File: config.mk
export PLATFORM = asap7
export DESIGN_NAME = serial_arith_unit
export DESIGN_NICKNAME = d
export VERILOG_FILES = /design/src/rtl/serial_arith_unit.sv
export SDC_FILE = /design/constraint.sdc
export NUM_CORES = 1
export LEC_CHECK = 0
export BUFFER_PORTS_ARGS = -buffer_cell BUFx2_ASAP7_75t_R
export CAP_MARGIN = 10
export CORE_MARGIN = 0.5
export CORE_UTILIZATION = 29
export CORNER = TC
export DETAILED_ROUTE_END_ITERATION = 10
export PLACE_DENSITY = 0.54
export SLEW_MARGIN = 0
export SYNTH_ARGS = -nofsm -noshare
export SYNTH_HDL_FRONTEND = slang
export SYNTH_SLANG_ARGS = --single-unit
File: constraint.sdc
# times in ps, capacitances in fF
create_clock -name clk -period 410 [get_ports clk]
set_input_delay 82 -clock clk [delete_from_list [all_inputs] [get_ports clk]]
set_output_delay 82 -clock clk [all_outputs]
set_load 5 [all_outputs]
File: src/rtl/serial_arith_unit.sv
// Digit-serial ALU: ADD/SUB through a DIGIT-long full-adder/full-subtractor ripple chain, plus six logic ops.
// Optional flag outputs zero/neg/ovf are compiled in when ALU_FLAGS_EN is defined.
module serial_arith_unit #(
  parameter int WIDTH = 8,
  parameter int DIGIT = 2
) (
  input  logic             clk,
  input  logic             rst,
  input  logic             in_valid,
  output logic             in_ready,
  input  logic [WIDTH-1:0] a,
  input  logic [WIDTH-1:0] b,
  input  logic [2:0]       op,
  input  logic             cin,
  output logic             out_valid,
  input  logic             out_ready,
  output logic [WIDTH-1:0] result,
  output logic             cout,
`ifdef ALU_FLAGS_EN
  output logic             zero,
  output logic             neg,
  output logic             ovf,
`endif
  output logic [1:0]       dbg_state
);

  localparam int NDIG = WIDTH / DIGIT;
  localparam int CW   = (NDIG > 1) ? $clog2(NDIG) : 1;
  localparam int IW   = $clog2(WIDTH);

  localparam logic [2:0] OP_ADD  = 3'b000;
  localparam logic [2:0] OP_SUB  = 3'b001;
  localparam logic [2:0] OP_AND  = 3'b010;
  localparam logic [2:0] OP_OR   = 3'b011;
  localparam logic [2:0] OP_XOR  = 3'b100;
  localparam logic [2:0] OP_XNOR = 3'b101;
  localparam logic [2:0] OP_NAND = 3'b110;

  typedef enum logic [1:0] {
    S_IDLE = 2'd0,
    S_RUN  = 2'd1,
    S_DONE = 2'd2
  } state_t;

  state_t           r_state;
  state_t           w_next;
  logic [WIDTH-1:0] r_a;
  logic [WIDTH-1:0] r_b;
  logic [WIDTH-1:0] r_result;
  logic [2:0]       r_op;
  logic             r_carry;
  logic             r_cout;
  logic [CW-1:0]    r_cnt;

  logic             w_accept;
  logic             w_last;
  logic             w_arith;
  logic [IW-1:0]    w_base;
  logic [DIGIT-1:0] w_a_dig;
  logic [DIGIT-1:0] w_b_dig;
  logic [DIGIT-1:0] w_dig;
  logic             w_c;
  logic [WIDTH-1:0] w_res_full;
  logic             w_ovf;

  // Handshake: a transfer happens on a rising edge where valid && ready are both high;
  // in_ready is high only in IDLE (and low during reset), out_valid is high only in DONE.
  assign in_ready  = (r_state == S_IDLE) && !rst;
  assign out_valid = (r_state == S_DONE);
  assign w_accept  = in_valid && (r_state == S_IDLE) && !rst;
  assign w_last    = (r_cnt == CW'(NDIG - 1));
  assign w_arith   = (r_op == OP_ADD) || (r_op == OP_SUB);
  assign w_base    = IW'(r_cnt * DIGIT);
  assign w_a_dig   = r_a[w_base +: DIGIT];
  assign w_b_dig   = r_b[w_base +: DIGIT];
  assign result    = r_result;
  assign cout      = r_cout;
  assign dbg_state = r_state;

  // One digit of cells; w_c ripples from r_carry through each bit position.
  always_comb begin
    w_c   = r_carry;
    w_dig = '0;
    for (int i = 0; i < DIGIT; i++) begin
      case (r_op)
        OP_ADD: begin
          w_dig[i] = w_a_dig[i] ^ w_b_dig[i] ^ w_c;
          w_c      = (w_a_dig[i] & w_b_dig[i]) | (w_c & (w_a_dig[i] ^ w_b_dig[i]));
        end
        OP_SUB: begin
          w_dig[i] = w_a_dig[i] ^ w_b_dig[i] ^ w_c;
          w_c      = (~w_a_dig[i] & w_b_dig[i]) | (~(w_a_dig[i] ^ w_b_dig[i]) & w_c);
        end
        OP_AND:  w_dig[i] = w_a_dig[i] & w_b_dig[i];
        OP_OR:   w_dig[i] = w_a_dig[i] | w_b_dig[i];
        OP_XOR:  w_dig[i] = w_a_dig[i] ^ w_b_dig[i];
        OP_XNOR: w_dig[i] = ~(w_a_dig[i] ^ w_b_dig[i]);
        OP_NAND: w_dig[i] = ~(w_a_dig[i] & w_b_dig[i]);
        default: w_dig[i] = ~(w_a_dig[i] | w_b_dig[i]);
      endcase
    end
  end

  always_comb begin
    w_res_full                   = r_result;
    w_res_full[w_base +: DIGIT]  = w_dig;
  end

  // Signed overflow judged on the full result as it will look after the final digit.
  always_comb begin
    w_ovf = 1'b0;
    if (r_op == OP_ADD)
      w_ovf = (r_a[WIDTH-1] == r_b[WIDTH-1]) && (w_res_full[WIDTH-1] != r_a[WIDTH-1]);
    else if (r_op == OP_SUB)
      w_ovf = (r_a[WIDTH-1] != r_b[WIDTH-1]) && (w_res_full[WIDTH-1] != r_a[WIDTH-1]);
  end

  always_ff @(posedge clk or posedge rst) begin
    if (rst) r_state <= S_IDLE;
    else     r_state <= w_next;
  end

  always_comb begin
    w_next = r_state;
    case (r_state)
      S_IDLE:  if (w_accept)  w_next = S_RUN;
      S_RUN:   if (w_last)    w_next = S_DONE;
      S_DONE:  if (out_ready) w_next = S_IDLE;
      default: w_next = S_IDLE;
    endcase
  end

`ifdef ALU_FLAGS_EN
  logic r_zero;
  logic r_neg;
  logic r_ovf;
  assign zero = r_zero;
  assign neg  = r_neg;
  assign ovf  = r_ovf;

  always_ff @(posedge clk or posedge rst) begin
    if (rst) begin
      r_zero <= 1'b0;
      r_neg  <= 1'b0;
      r_ovf  <= 1'b0;
    end else if (r_state == S_RUN && w_last) begin
      r_zero <= (w_res_full == '0);
      r_neg  <= w_res_full[WIDTH-1];
      r_ovf  <= w_ovf;
    end
  end
`else
  logic w_unused_ovf;
  assign w_unused_ovf = w_ovf;
`endif

  always_ff @(posedge clk or posedge rst) begin
    if (rst) begin
      r_a      <= '0;
      r_b      <= '0;
      r_op     <= '0;
      r_carry  <= 1'b0;
      r_cnt    <= '0;
      r_result <= '0;
      r_cout   <= 1'b0;
    end else begin
      case (r_state)
        S_IDLE: begin
          if (w_accept) begin
            r_a     <= a;
            r_b     <= b;
            r_op    <= op;
            r_carry <= cin;
            r_cnt   <= '0;
          end
        end
        S_RUN: begin
          r_result <= w_res_full;
          r_carry  <= w_c;
          r_cnt    <= r_cnt + 1'b1;
          if (w_last) r_cout <= w_arith ? w_c : 1'b0;
        end
        default: ;
      endcase
    end
  end

endmodule

# ---- Word level (Yosys, flattened, before mapping)
# Index checks and enable logic that the tools add are counted.
dict set report classes {
  addsub 2
  n_eq_ne 12
  n_shift 4
  mux 14
  bitwise_logic 26
  reduce_logical 13
}
# cell n
set ops {}
lappend ops {{$shiftx 8x4->2} 2}
lappend ops {{$pmux 1 s6} 2}
lappend ops {{$eq 3x3->1 const B} 3}
lappend ops {{$and 1x1->1} 8}
lappend ops {{$bwmux 8} 1}
lappend ops {{$mux 2} 4}
lappend ops {{$not 1->1} 8}
lappend ops {{$shift 2x5->8 const A} 1}
lappend ops {{$shiftx 2x5->8} 1}
lappend ops {{$eq 3x2->1 const B} 2}
lappend ops {{$or 1x1->1} 6}
lappend ops {{$pmux 1 s2} 3}
lappend ops {{$pmux 2 s3} 1}
lappend ops {{$reduce_and 2->1} 3}
lappend ops {{$neg 3->5} 1}
lappend ops {{$eq 2x2->1 const B} 2}
lappend ops {{$ne 2x2->1 const B} 2}
lappend ops {{$pmux 2 s2} 1}
lappend ops {{$xor 1x1->1} 4}
lappend ops {{$eq 3x1->1 const B} 1}
lappend ops {{$logic_and 1x1->1} 3}
lappend ops {{$logic_not 3->1} 1}
lappend ops {{$reduce_and 3->1} 1}
lappend ops {{$add 2x1->2 const B} 1}
lappend ops {{8 further kinds} 9}
dict set report word_totals {
  ff_bits 33
  in_bits 24
  output_inout_bits 13
  word_cells 79
}

# ---- Longest topological paths before layout
# Gate-level depths: netlist (run 1).
dict set report logic_depth {
  word_depth 10
  ltp_mapped 16
  mapped_depth_nobuf 15
}

# ---- Worst setup path before layout (run 1)
# Ideal clock, no wire load.
dict set report synth_path {
  path_kind {flip-flop to flip-flop}
  start {reg r_cnt[0]}
  end {reg r_carry}
  setup_ps 28.6
  t_arrival_ps 408.7
  required_time_ps 381.4
  setup_slack_ps -27.3
  stages_incl_launch_ff 17
  period_less_slack_ps 437.3
  cell_sequence {DFFASRHQNx1 -> BUFx6f -> AND2x4 -> AO21x1 -> OAI21x1 -> INVx1 -> FAx1 -> NAND2x1 -> OA211x2 -> AO21x1 -> INVx1 -> FAx1 -> NOR2x1 -> AO21x1 -> OR3x1 -> OAI21x1 -> AOI22x1}
}
dict set report synth_between {
  elab_chain_len 10
  elab_cells_between_ends 23
  classes_between {shift (2); mux (3); bitwise (18)}
}
# element line
set synth_lines {}
lappend synth_lines {{start: declaration} 53} ;# logic [CW-1:0] r_cnt;
lappend synth_lines {{start signal: assignment} 180} ;# r_cnt <= r_cnt + 1'b1;
lappend synth_lines {{$shiftx 8x4->2, on equally long branches} {74, 75}}
lappend synth_lines {{$xor 1x1->1} {88, 92}}
lappend synth_lines {{$not 1->1} 92} ;# w_c = (~w_a_dig[i] & w_b_dig[i]) | (~(w_a_dig[i] ^ w_b_dig[i]) & w_c);
lappend synth_lines {{$and 1x1->1} 92}
lappend synth_lines {{$or 1x1->1} 92}
lappend synth_lines {{$pmux 1 s2} 85} ;# case (r_op)
lappend synth_lines {{$and 1x1->1, on equally long branches} {92, 88}}
lappend synth_lines {{$or 1x1->1, on equally long branches} {92, 88}}
lappend synth_lines {{$pmux 1 s2 (*)} 85}
lappend synth_lines {{$pmux 1 s2 (*)} 167} ;# case (r_state)
lappend synth_lines {{end signal: assignment} 173} ;# r_carry <= cin;
lappend synth_lines {{end signal: assignment} 179} ;# r_carry <= w_c;
lappend synth_lines {{end: declaration} 51} ;# logic r_carry;
# Every way passes the cells marked *; elsewhere a longest branch is shown, timed or not.
# A chain may end at the register's enable or synchronous reset.

# ---- Final worst setup path (run 1)
dict set report layout_path {
  start {reg r_cnt[0]}
  end {reg r_result[5] (netlist: result[5])}
}
dict set report layout_between {
  elab_chain_len 10
  elab_cells_between_ends 29
  classes_between {add/sub (1); shift (4); mux (4); bitwise (20)}
}
# element line
set layout_lines {}
lappend layout_lines {{$shiftx 8x4->2, on equally long branches} {74, 75}}
lappend layout_lines {{$xor 1x1->1} n/a}
lappend layout_lines {{$not 1->1} {92, 97}}
lappend layout_lines {{$and 1x1->1} 92}
lappend layout_lines {{$or 1x1->1} 92}
lappend layout_lines {{$pmux 1 s2} 85}
lappend layout_lines {{$xor 1x1->1} {87, 91}}
lappend layout_lines {{$pmux 1 s6} 85}
lappend layout_lines {{$shiftx 2x5->8} 106} ;# w_res_full[w_base +: DIGIT] = w_dig;
lappend layout_lines {{$bwmux 8 (*)} 106}
lappend layout_lines {{end signal: assignment} 178} ;# r_result <= w_res_full;
lappend layout_lines {{end: declaration} 49} ;# logic [WIDTH-1:0] r_result;
# Marks and branches as above.

==> flow_metrics.tcl, run 1 <==
set metrics [dict create \
    routedLengthm2_um 218 \
    root_buffer "BUFx2" \
    num_rows 37 \
    seq_area_frac_synth 0.428 \
    cp-startpoint "r_cnt[0]$_DFFE_PP0P_" \
    r2r_start "r_cnt[0]$_DFFE_PP0P_" \
    finalSetupViolCount 3 \
    nFillCells 533 \
    min_from "a[3]" \
    dieHeight_um 11.0 \
    finalClockSkew_ps 4.71 \
    vdd_ir_drop_max_mv 4.24 \
    yosysWarnings 1 \
    grt_pass1_vias 1860 \
    yosysTopAreaCellShare 0.428 \
    syn_avg_cell_area_sq_um 0.144 \
    start_util 0.293 \
    cap_violations 0 \
    cts_made_buffers 5 \
    synth_top_area_cell "DFFASRHQNx1" \
    globalRoute.totalOverflow 0 \
    io_buffers 36 \
    ys_types 28 \
    pin_count 37 \
    dp_hpwl_um 418 \
    report.final.slew_viol_count 0 \
    min_path_cells 3 \
    r2r_end "result[5]$_DFFE_PP0P_" \
    violations "negative setup slack" \
    tightest_slew_ps 118 \
    route.m3.wl_um 267 \
    arrival_ps 447 \
    grt_max_degree 36 \
    syn_inst 203 \
    layout_setup_ws_ps -0.778 \
    crit_path_end_kind "flip-flop" \
    slew_headroom 0.631 \
    vias 2024 \
    gp_congestion 0.588 \
    clkTransAtPathRegs_ps 33 \
    cts_tree "built" \
    design_area_sq_um 37.0 \
    path_max_fanout 8 \
    drt_iter0_drc 29 \
    synth_area_leaders "DFFASRHQNx1 43%, OA21x2 10%, NAND2x1 7.2%" \
    finalCriticalPeriod_ps 411 \
    hold_path.class "in -> reg" \
    dpl-instance-area_sq_um 36.0 \
    wl_m4_um 35 \
    syn_to_final_growth_pct 26.5 \
    grt_use_total 0.0567 \
    max_freq_mhz 2430 \
    dr.pass1.iters 4 \
    cts_buffer_depth 2 \
    required_ps 446 \
    leakage_nw 24.5 \
    wirelength_um 532 \
    fp.coreArea_sq_um 99.8 \
    rr_worst_depth 13 \
    grt_pass1_wl_um 882 \
    ys_ff_latch 33 \
    reg2reg_slack_ps -0.8 \
    rsz0062_at_grt "true" \
    period_share 1.00 \
    drc 0 \
    hold_violations 0 \
    clk_latency_ps 52 \
    die_x_um 11.0 \
    drive_gt1_frac 0.467 \
    synthesis.area_sq_um 29.3 \
    fp.dieArea_sq_um 122 \
    clock-sinks 33 \
    path_class "reg -> reg" \
    n_antenna_cell 0 \
    hold_end "r_a[3]$_DFFE_PP0P_" \
    drt.antenna.violating_nets 0 \
    cts_htree_levels 2 \
    wl_per_cell_um 1.47 \
    total_power_uw 738 \
    power.density_mw_per_mm2 19900 \
    outcome "finished with violations" \
    viasPerCell 5.61 \
    nets 314 \
    cp-start-kind "flip-flop" \
]
cell usage in the layout (no fill, tap or decap), drive strengths merged:
master,count
BUF,60
DFFASRHQN,33
TIEHI,33
OA21,30
NAND2,27
INV,26
AO21,15
AND2,12
OR2,9
AND3,6
AO211,6
AOI21,5
AO32,4
FA,4
OR3,3
OAI21,3
OA211,3
NOR2,2
MAJ,2
AO221,2
AO22,1
AOI22,1
cell type report:
| type | count | area (sq um) | share of cell area |
|---|---|---|---|
| clock buffers | 7 | 0.612 | 0.0165 |
| multi-input cells | 135 | 14.8 | 0.400 |
| well taps | 74 | 2.16 | 0.0583 |
| flip-flops and latches | 33 | 12.5 | 0.338 |
| tie cells | 33 | 1.44 | 0.0390 |
| inverters | 25 | 1.20 | 0.0323 |
| clock inverters | 1 | 0.0729 | 0.00197 |
| repair buffers | 53 | 4.23 | 0.114 |
logic make-up after synthesis:
group / Yosys count / share of synthesized area
compound gates: 70 / 0.278
fa+ha+maj: 6 / 0.0369
buf+inv: 34 / 0.0663
flops: 33 / 0.428
other cells: 1 / 0.00149
simple gates: 59 / 0.190
how the worst max path moves through the flow:
stage | end | slack (ps) | cells past startpoint
3_3_place_gp | r_carry$_DFFE_PP0P_ | -4 | 16
4_1_cts | r_carry$_DFFE_PP0P_ | -4 | 16
6_report | result[5]$_DFFE_PP0P_ | -0.8 | 13
2_1_floorplan | r_carry$_DFFE_PP0P_ | -27 | 16
5_1_grt | result[7]$_DFFE_PP0P_ | -18 | 13
3_5_place_dp | r_carry$_DFFE_PP0P_ | -8 | 16
sequential cells by signal (all words and copies together), names as in the netlist:
name       flops
cout           1
dbg_state      2
r_a            8
r_b            8
r_carry        1
r_cnt          2
r_op           3
result         8
Yosys cell counts:
| master | number |
|---|---|
| TIEHIx1 | 1 |
| AO22x1 | 1 |
| OAI21x1 | 3 |
| AND2x4 | 4 |
| AO211x2 | 6 |
| AOI22x1 | 1 |
| AND2x2 | 8 |
| BUFx4f | 1 |
| BUFx6f | 1 |
| AO32x1 | 4 |
| OR2x2 | 9 |
| OR3x1 | 3 |
| AO221x2 | 2 |
| BUFx2 | 5 |
| INVx2 | 3 |
| INVx1 | 22 |
| BUFx3 | 2 |
| NAND2x2 | 3 |
| FAx1 | 4 |
| DFFASRHQNx1 | 33 |
| MAJx2 | 2 |
| NAND2x1 | 24 |
| AND3x1 | 6 |
| OA21x2 | 30 |
| AOI21x1 | 5 |
| NOR2x1 | 2 |
| AO21x1 | 15 |
| OA211x2 | 3 |
worst max-delay path, cell delays in order (launching register included):
cell         delay, ps
DFFASRHQNx1         65
BUFx6f              26
AND2x4              19
AO21x1              25
OAI21x1             19
INVx2               12
FAx1                26
NAND2x1             12
OA211x2             38
AO21x2              31
FAx1                35
AO32x1              40
OR2x2               25
OA21x2              19
through the flow:
step / hold slack (ps) / cells / setup slack (ps) / util / setup TNS, ps
floorplan: 56.1 / 235 / -27.3 / - / -80.7
global placement: 58.6 / 350 / -3.89 / 0.361 / -8.75
detailed placement: 59.2 / 350 / -7.58 / 0.361 / -27.1
CTS: 42.9 / 361 / -3.75 / 0.370 / -3.75
global route: 39.9 / 361 / -18.2 / 0.371 / -102
finish: 43.3 / 361 / -0.778 / 0.371 / -1.86
power breakdown:
| part | switching (mW) | internal (mW) |
|---|---|---|
| Clock | 0.0329 | 0.0239 |
| Combinational | 0.232 | 0.241 |
| Sequential | 0.0404 | 0.167 |
| Total | 0.306 | 0.432 |
routing by layer:
metal / global-route usage / part of all wire / up-vias
M1: - / - / 800
M2: 0.132 / 0.41 / 1117
M3: 0.113 / 0.50 / 86
M4: 0.0207 / 0.066 / 21
M5: 0.0116 / 0.019 / 0
M6: 0 / 0 / 0
M7: 0 / 0 / -
timing repair:
item                       CTS  global route
hold buffers                 0             0
setup buffers                3             0
setup endpoints to repair    6             6
pin swaps                    6             1
gates resized for setup      3             2
Note: power is estimated with default switching activity, not from simulation.
==> inputs of run 2 (changes only) <==
PLACE_DENSITY = 0.52   (was 0.54)
clock period = 530 ps   (was 410 ps; I/O delays follow)
==> flow_metrics.tcl, run 2 (synthesis results as in run 1) <==
set metrics [dict create \
    outcome "complete, no violations" \
    drt_iter0_drc 30 \
    clkTransAtPathRegs_ps 31 \
    pin_count 37 \
    dp_cells 340 \
    grt_pass1_vias 1924 \
    reg2reg_slack_ps 69 \
    r2r_end "r_carry$_DFFE_PP0P_" \
    comb_power_share 0.621 \
    dr.pass1.iters 3 \
    drc 0 \
    nets 301 \
    viasPerCell 5.54 \
    start_util 0.293 \
    switching_share 0.425 \
    root_buffer "BUFx2" \
    r2r_start "r_cnt[0]$_DFFE_PP0P_" \
    cts_resized 0 \
    m4_usage 0.0191 \
    power.density_mw_per_mm2 15100 \
    fp.coreArea_sq_um 99.8 \
    finalClockSkew_ps 4.40 \
    slew_headroom 0.641 \
    p_int_uw 309 \
    tightest_slew_ps 115 \
    clkPwrFrac 0.080 \
    cts_buffer_depth 2 \
    clk_latency_ps 51 \
    path_buf_inv 3 \
    cts_setup_buffers 0 \
    ctsHoldBuffers 0 \
    clock-sinks 33 \
    io_buffers 36 \
    drt.antenna.violating_nets 0 \
    vias 1927 \
    max_freq_mhz 2170 \
    syn_to_final_growth_pct 21.9 \
    min_path_cells 1 \
    die_x_um 11.0 \
    dp_hpwl_um 412 \
    num_rows 37 \
    n_antenna_cell 0 \
    gp_congestion 0.582 \
    grt_max_degree 35 \
    min_from "cout$_DFFE_PP0P_" \
    final_common_cell "BUFx2" \
    cap_violations 0 \
    crit_path_end_kind "flip-flop" \
    vdd_ir_drop_max_mv 3.11 \
    nFillCells 532 \
    final_cell_mix "42 x BUFx2, 33 x DFFASRHQNx1, 33 x TIEHIx1" \
    finalCriticalPeriod_ps 461 \
    cpLargestDelayFamily "compound AO/OA/AOI/OAI gates" \
    total_power_uw 538 \
    rsz0062_at_grt "false" \
    busiest_layer "M2" \
    slowest_stage "DFFASRHQNx1" \
    fp.dieArea_sq_um 122 \
    hold_path.class "reg -> reg" \
    wirelength_um 521 \
    required_ps 561 \
    cp-start-kind "flip-flop" \
    m2_usage 0.123 \
    p_sw_uw 229 \
    cp_slowest_stage_delay_ps 81 \
    cts_tree "built" \
    m3_usage 0.114 \
    whs_ps 56.3 \
    hold_end "cout$_DFFE_PP0P_" \
    cts_made_buffers 5 \
    leakage_nw 22.7 \
    finalSetupTns_ps 0 \
    cts_htree_levels 2 \
    grt_use_total 0.0557 \
    period_share 0.870 \
    final_cells 348 \
    grt_pass1_wl_um 867 \
    dieHeight_um 11.0 \
    path_class "reg -> reg" \
    finalSetupViolCount 0 \
    p_seq_frac 0.299 \
    path_cells "BUFx3, AND2x2, AO211x2, NAND2x2, INVx2, FAx1, NAND2x1, OA211x2, AO21x1, INVx1, FAx1, NOR2x1, AO21x1, OR3x1, OAI21x1, AOI22x1" \
    path_max_fanout 10 \
    drive_gt1_frac 0.431 \
    rr_worst_depth 16 \
    wl_per_cell_um 1.50 \
    report.final.slew_viol_count 0 \
    hold_violations 0 \
    arrival_ps 492 \
    globalRoute.totalOverflow 0 \
]
-- run 2: cell type report --
class	count	area (sq um)	share of cell area
Multi-Input combinational cell	135	14.8	0.414
Tap cell	74	2.16	0.0605
Clock inverter	1	0.0729	0.00204
Inverter	25	1.14	0.0319
Sequential cell	33	12.5	0.351
Tie cell	33	1.44	0.0405
Timing Repair Buffer	40	2.97	0.0834
Clock buffer	7	0.612	0.0172
-- run 2: power groups by stage --
| stage | registers (mW) | clock network, mW | logic [mW] |
|---|---|---|---|
| after floorplan | 0.158 | 0 | 0.301 |
| after global placement | 0.165 | 0 | 0.334 |
| after detailed placement | 0.164 | 0 | 0.336 |
| after CTS | 0.162 | 0.0444 | 0.336 |
| after global routing | 0.164 | 0.0469 | 0.350 |
| final | 0.161 | 0.0428 | 0.335 |
-- run 2: per-stage QoR --
stage                     utilization  cell area, sq um  setup WS (ps)
final                           0.357              35.7           69.1
after global routing            0.357              35.7           52.7
after CTS                       0.357              35.7           70.0
after detailed placement        0.351              35.0           73.5
after global placement          0.351              35.0           80.9
after floorplan                     -              30.7           92.7
-- run 2: worst max-delay path by stage --
stage	start	end	slack, ps	cells after the start
final	r_cnt[0]$_DFFE_PP0P_	r_carry$_DFFE_PP0P_	69	16
after global routing	r_cnt[0]$_DFFE_PP0P_	r_carry$_DFFE_PP0P_	53	16
after CTS	r_cnt[0]$_DFFE_PP0P_	r_carry$_DFFE_PP0P_	70	16
after detailed placement	r_cnt[0]$_DFFE_PP0P_	r_carry$_DFFE_PP0P_	73	16
after global placement	r_cnt[0]$_DFFE_PP0P_	r_carry$_DFFE_PP0P_	81	16
after floorplan	r_cnt[0]$_DFFE_PP0P_	r_carry$_DFFE_PP0P_	93	16
-- run 2: worst register-to-register path, stage by stage, from the launching register on --
cell and delay (ps):
DFFASRHQNx1 81, BUFx3 38, AND2x2 25, AO211x2 30, NAND2x2 19, INVx2 17
FAx1 29, NAND2x1 12, OA211x2 38, AO21x1 29, INVx1 16, FAx1 21
NOR2x1 14, AO21x1 22, OR3x1 22, OAI21x1 14, AOI22x1 15
-- run 2: layer usage --
layer	vias up	wire length (um)
M1	774	-
M7	-	0
M2	1053	212
M4	23	29
M5	0	12
M6	0	0
M3	77	268
==> inputs of run 3 (changes only) <==
CORE_UTILIZATION = 50   (was 29)
PLACE_DENSITY = 0.77   (was 0.52)
SLEW_MARGIN = 20   (was 0)
==> flow_metrics.tcl, run 3 (synthesis results as in run 1) <==
set metrics [dict create \
    outcome "complete, no violations" \
    slew_headroom 0.697 \
    reg2reg_slack_ps 57 \
    preCtsSetupSlack_ps 61.0 \
    final_cell_mix "41 x BUFx2, 33 x DFFASRHQNx1, 33 x TIEHIx1" \
    drive_gt1_frac 0.431 \
    cts_htree_levels 2 \
    grt_pass1_wl_um 772 \
    wl_per_cell_um 1.37 \
    grt_use_total 0.0818 \
    drt.antenna.violating_nets 0 \
    fp.coreArea_sq_um 57.2 \
    drt_iter0_drc 39 \
    required_ps 562 \
    clkTransAtPathRegs_ps 30 \
    switching_share 0.412 \
    pin_count 37 \
    dp_hpwl_um 368 \
    grt_pass1_vias 1809 \
    cap_violations 0 \
    clock-sinks 33 \
    p_int_uw 321 \
    clk_latency_ps 52 \
    cts_tree "built" \
    nets 301 \
    cp-start-kind "flip-flop" \
    vias 1966 \
    gp_congestion 0.492 \
    finalSetupViolCount 0 \
    layout_setup_ws_ps 57.2 \
    finalCriticalPeriod_ps 473 \
    arrival_ps 504 \
    cts_made_buffers 5 \
    rsz0062_at_grt "false" \
    path_max_fanout 9 \
    max_freq_mhz 2120 \
    die_x_um 8.65 \
    comb_power_share 0.603 \
    wirelength_um 453 \
    routedLengthm2_um 167 \
    period_share 0.892 \
    globalRoute.totalOverflow 0 \
    cp_slowest_stage_delay_ps 96 \
    final_common_cell "BUFx2" \
    p_seq_frac 0.298 \
    path_cells "BUFx3, AND2x2, AO211x2, NAND2x2, INVx2, FAx1, NAND2x1, OA211x2, AO21x1, INVx1, FAx1, NOR2x1, AO21x1, OR3x1, OAI21x1, AOI22x1" \
    num_rows 28 \
    power.density_mw_per_mm2 15400 \
    drc 0 \
    p_sw_uw 225 \
    route.m3.wl_um 237 \
    dieHeight_um 8.65 \
    wl_m4_um 35 \
    crit_path_end_kind "flip-flop" \
    io_buffers 36 \
    fp.dieArea_sq_um 74.8 \
    root_buffer "BUFx2" \
    hold_path.class "reg -> reg" \
    n_antenna_cell 0 \
    dr.pass1.iters 2 \
    report.final.slew_viol_count 0 \
    grt_max_degree 34 \
    path_class "reg -> reg" \
    cts_resized 0 \
    tightest_slew_ps 96.9 \
    syn_to_final_growth_pct 20.9 \
    ctsHoldBuffers 0 \
    cts_buffer_depth 2 \
    leakage_nw 23.1 \
    cts_setup_buffers 0 \
    start_util 0.512 \
    clkPwrFrac 0.099 \
    hold_violations 0 \
    viasPerCell 5.96 \
    finalClockSkew_ps 4.47 \
    vdd_ir_drop_max_mv 3.10 \
    finalSetupTns_ps 0 \
    slowest_stage "DFFASRHQNx1" \
]
==> run 3: through the flow <==
stage / power [mW] / utilization / cells / hold slack (ps) / cell area (sq um)
global placement: 0.492 / 0.603 / 322 / 58.8 / 34.5
finish: 0.546 / 0.619 / 330 / 56.7 / 35.4
detailed placement: 0.495 / 0.603 / 322 / 58.8 / 34.5
CTS: 0.548 / 0.619 / 330 / 57.2 / 35.4
floorplan: 0.459 / - / 235 / 56.1 / 30.7
global route: 0.566 / 0.619 / 330 / 59.4 / 35.4
==> run 3: worst paths after layout <==
kind,endpoint,depth (start not counted),startpoint
worst min-delay path,cout$_DFFE_PP0P_,1,cout$_DFFE_PP0P_
worst max-delay path,r_carry$_DFFE_PP0P_,16,r_cnt[0]$_DFFE_PP0P_
worst max register to register,r_carry$_DFFE_PP0P_,16,r_cnt[0]$_DFFE_PP0P_
max in group asynchronous,dbg_state[0]$_DFFE_PP0P_,3,rst
min in group asynchronous,result[4]$_DFFE_PP0P_,3,rst
worst min register to register,cout$_DFFE_PP0P_,1,cout$_DFFE_PP0P_
==> run 3: cell type report <==
cell class / count / area (sq um)
clock buffers: 8 / 0.919
multi-input cells: 135 / 14.8
fillers: 324 / 21.8
inverters: 25 / 1.14
repair buffers: 40 / 2.97
tie cells: 33 / 1.44
well taps: 56 / 1.63
flip-flops and latches: 33 / 12.5
==> run 3: layer usage <==
layer	share of wire	global-route usage
M2	0.37	0.172
M3	0.52	0.169
M6	0	0
M7	0	0
M4	0.077	0.0322
M5	0.026	0.0257
==> run 3: critical path: cells and delay by family (launching register included) <==
kind | cells | cell delay (ps)
adder cells (fa/ha/maj) | 2 | 49
flip-flops | 1 | 96
AND/OR/NAND/NOR | 5 | 87
buffers and inverters | 3 | 71
AO/OA/AOI/OAI | 6 | 148
==> run 3: power groups by stage <==
stage          clock network (mW)  logic (mW)  registers, mW
2_1_floorplan                   0       0.301          0.158
3_3_place_gp                    0       0.326          0.166
3_5_place_dp                    0       0.330          0.165
4_1_cts                    0.0544       0.330          0.163
5_1_grt                    0.0571       0.344          0.165
6_report                   0.0539       0.329          0.163
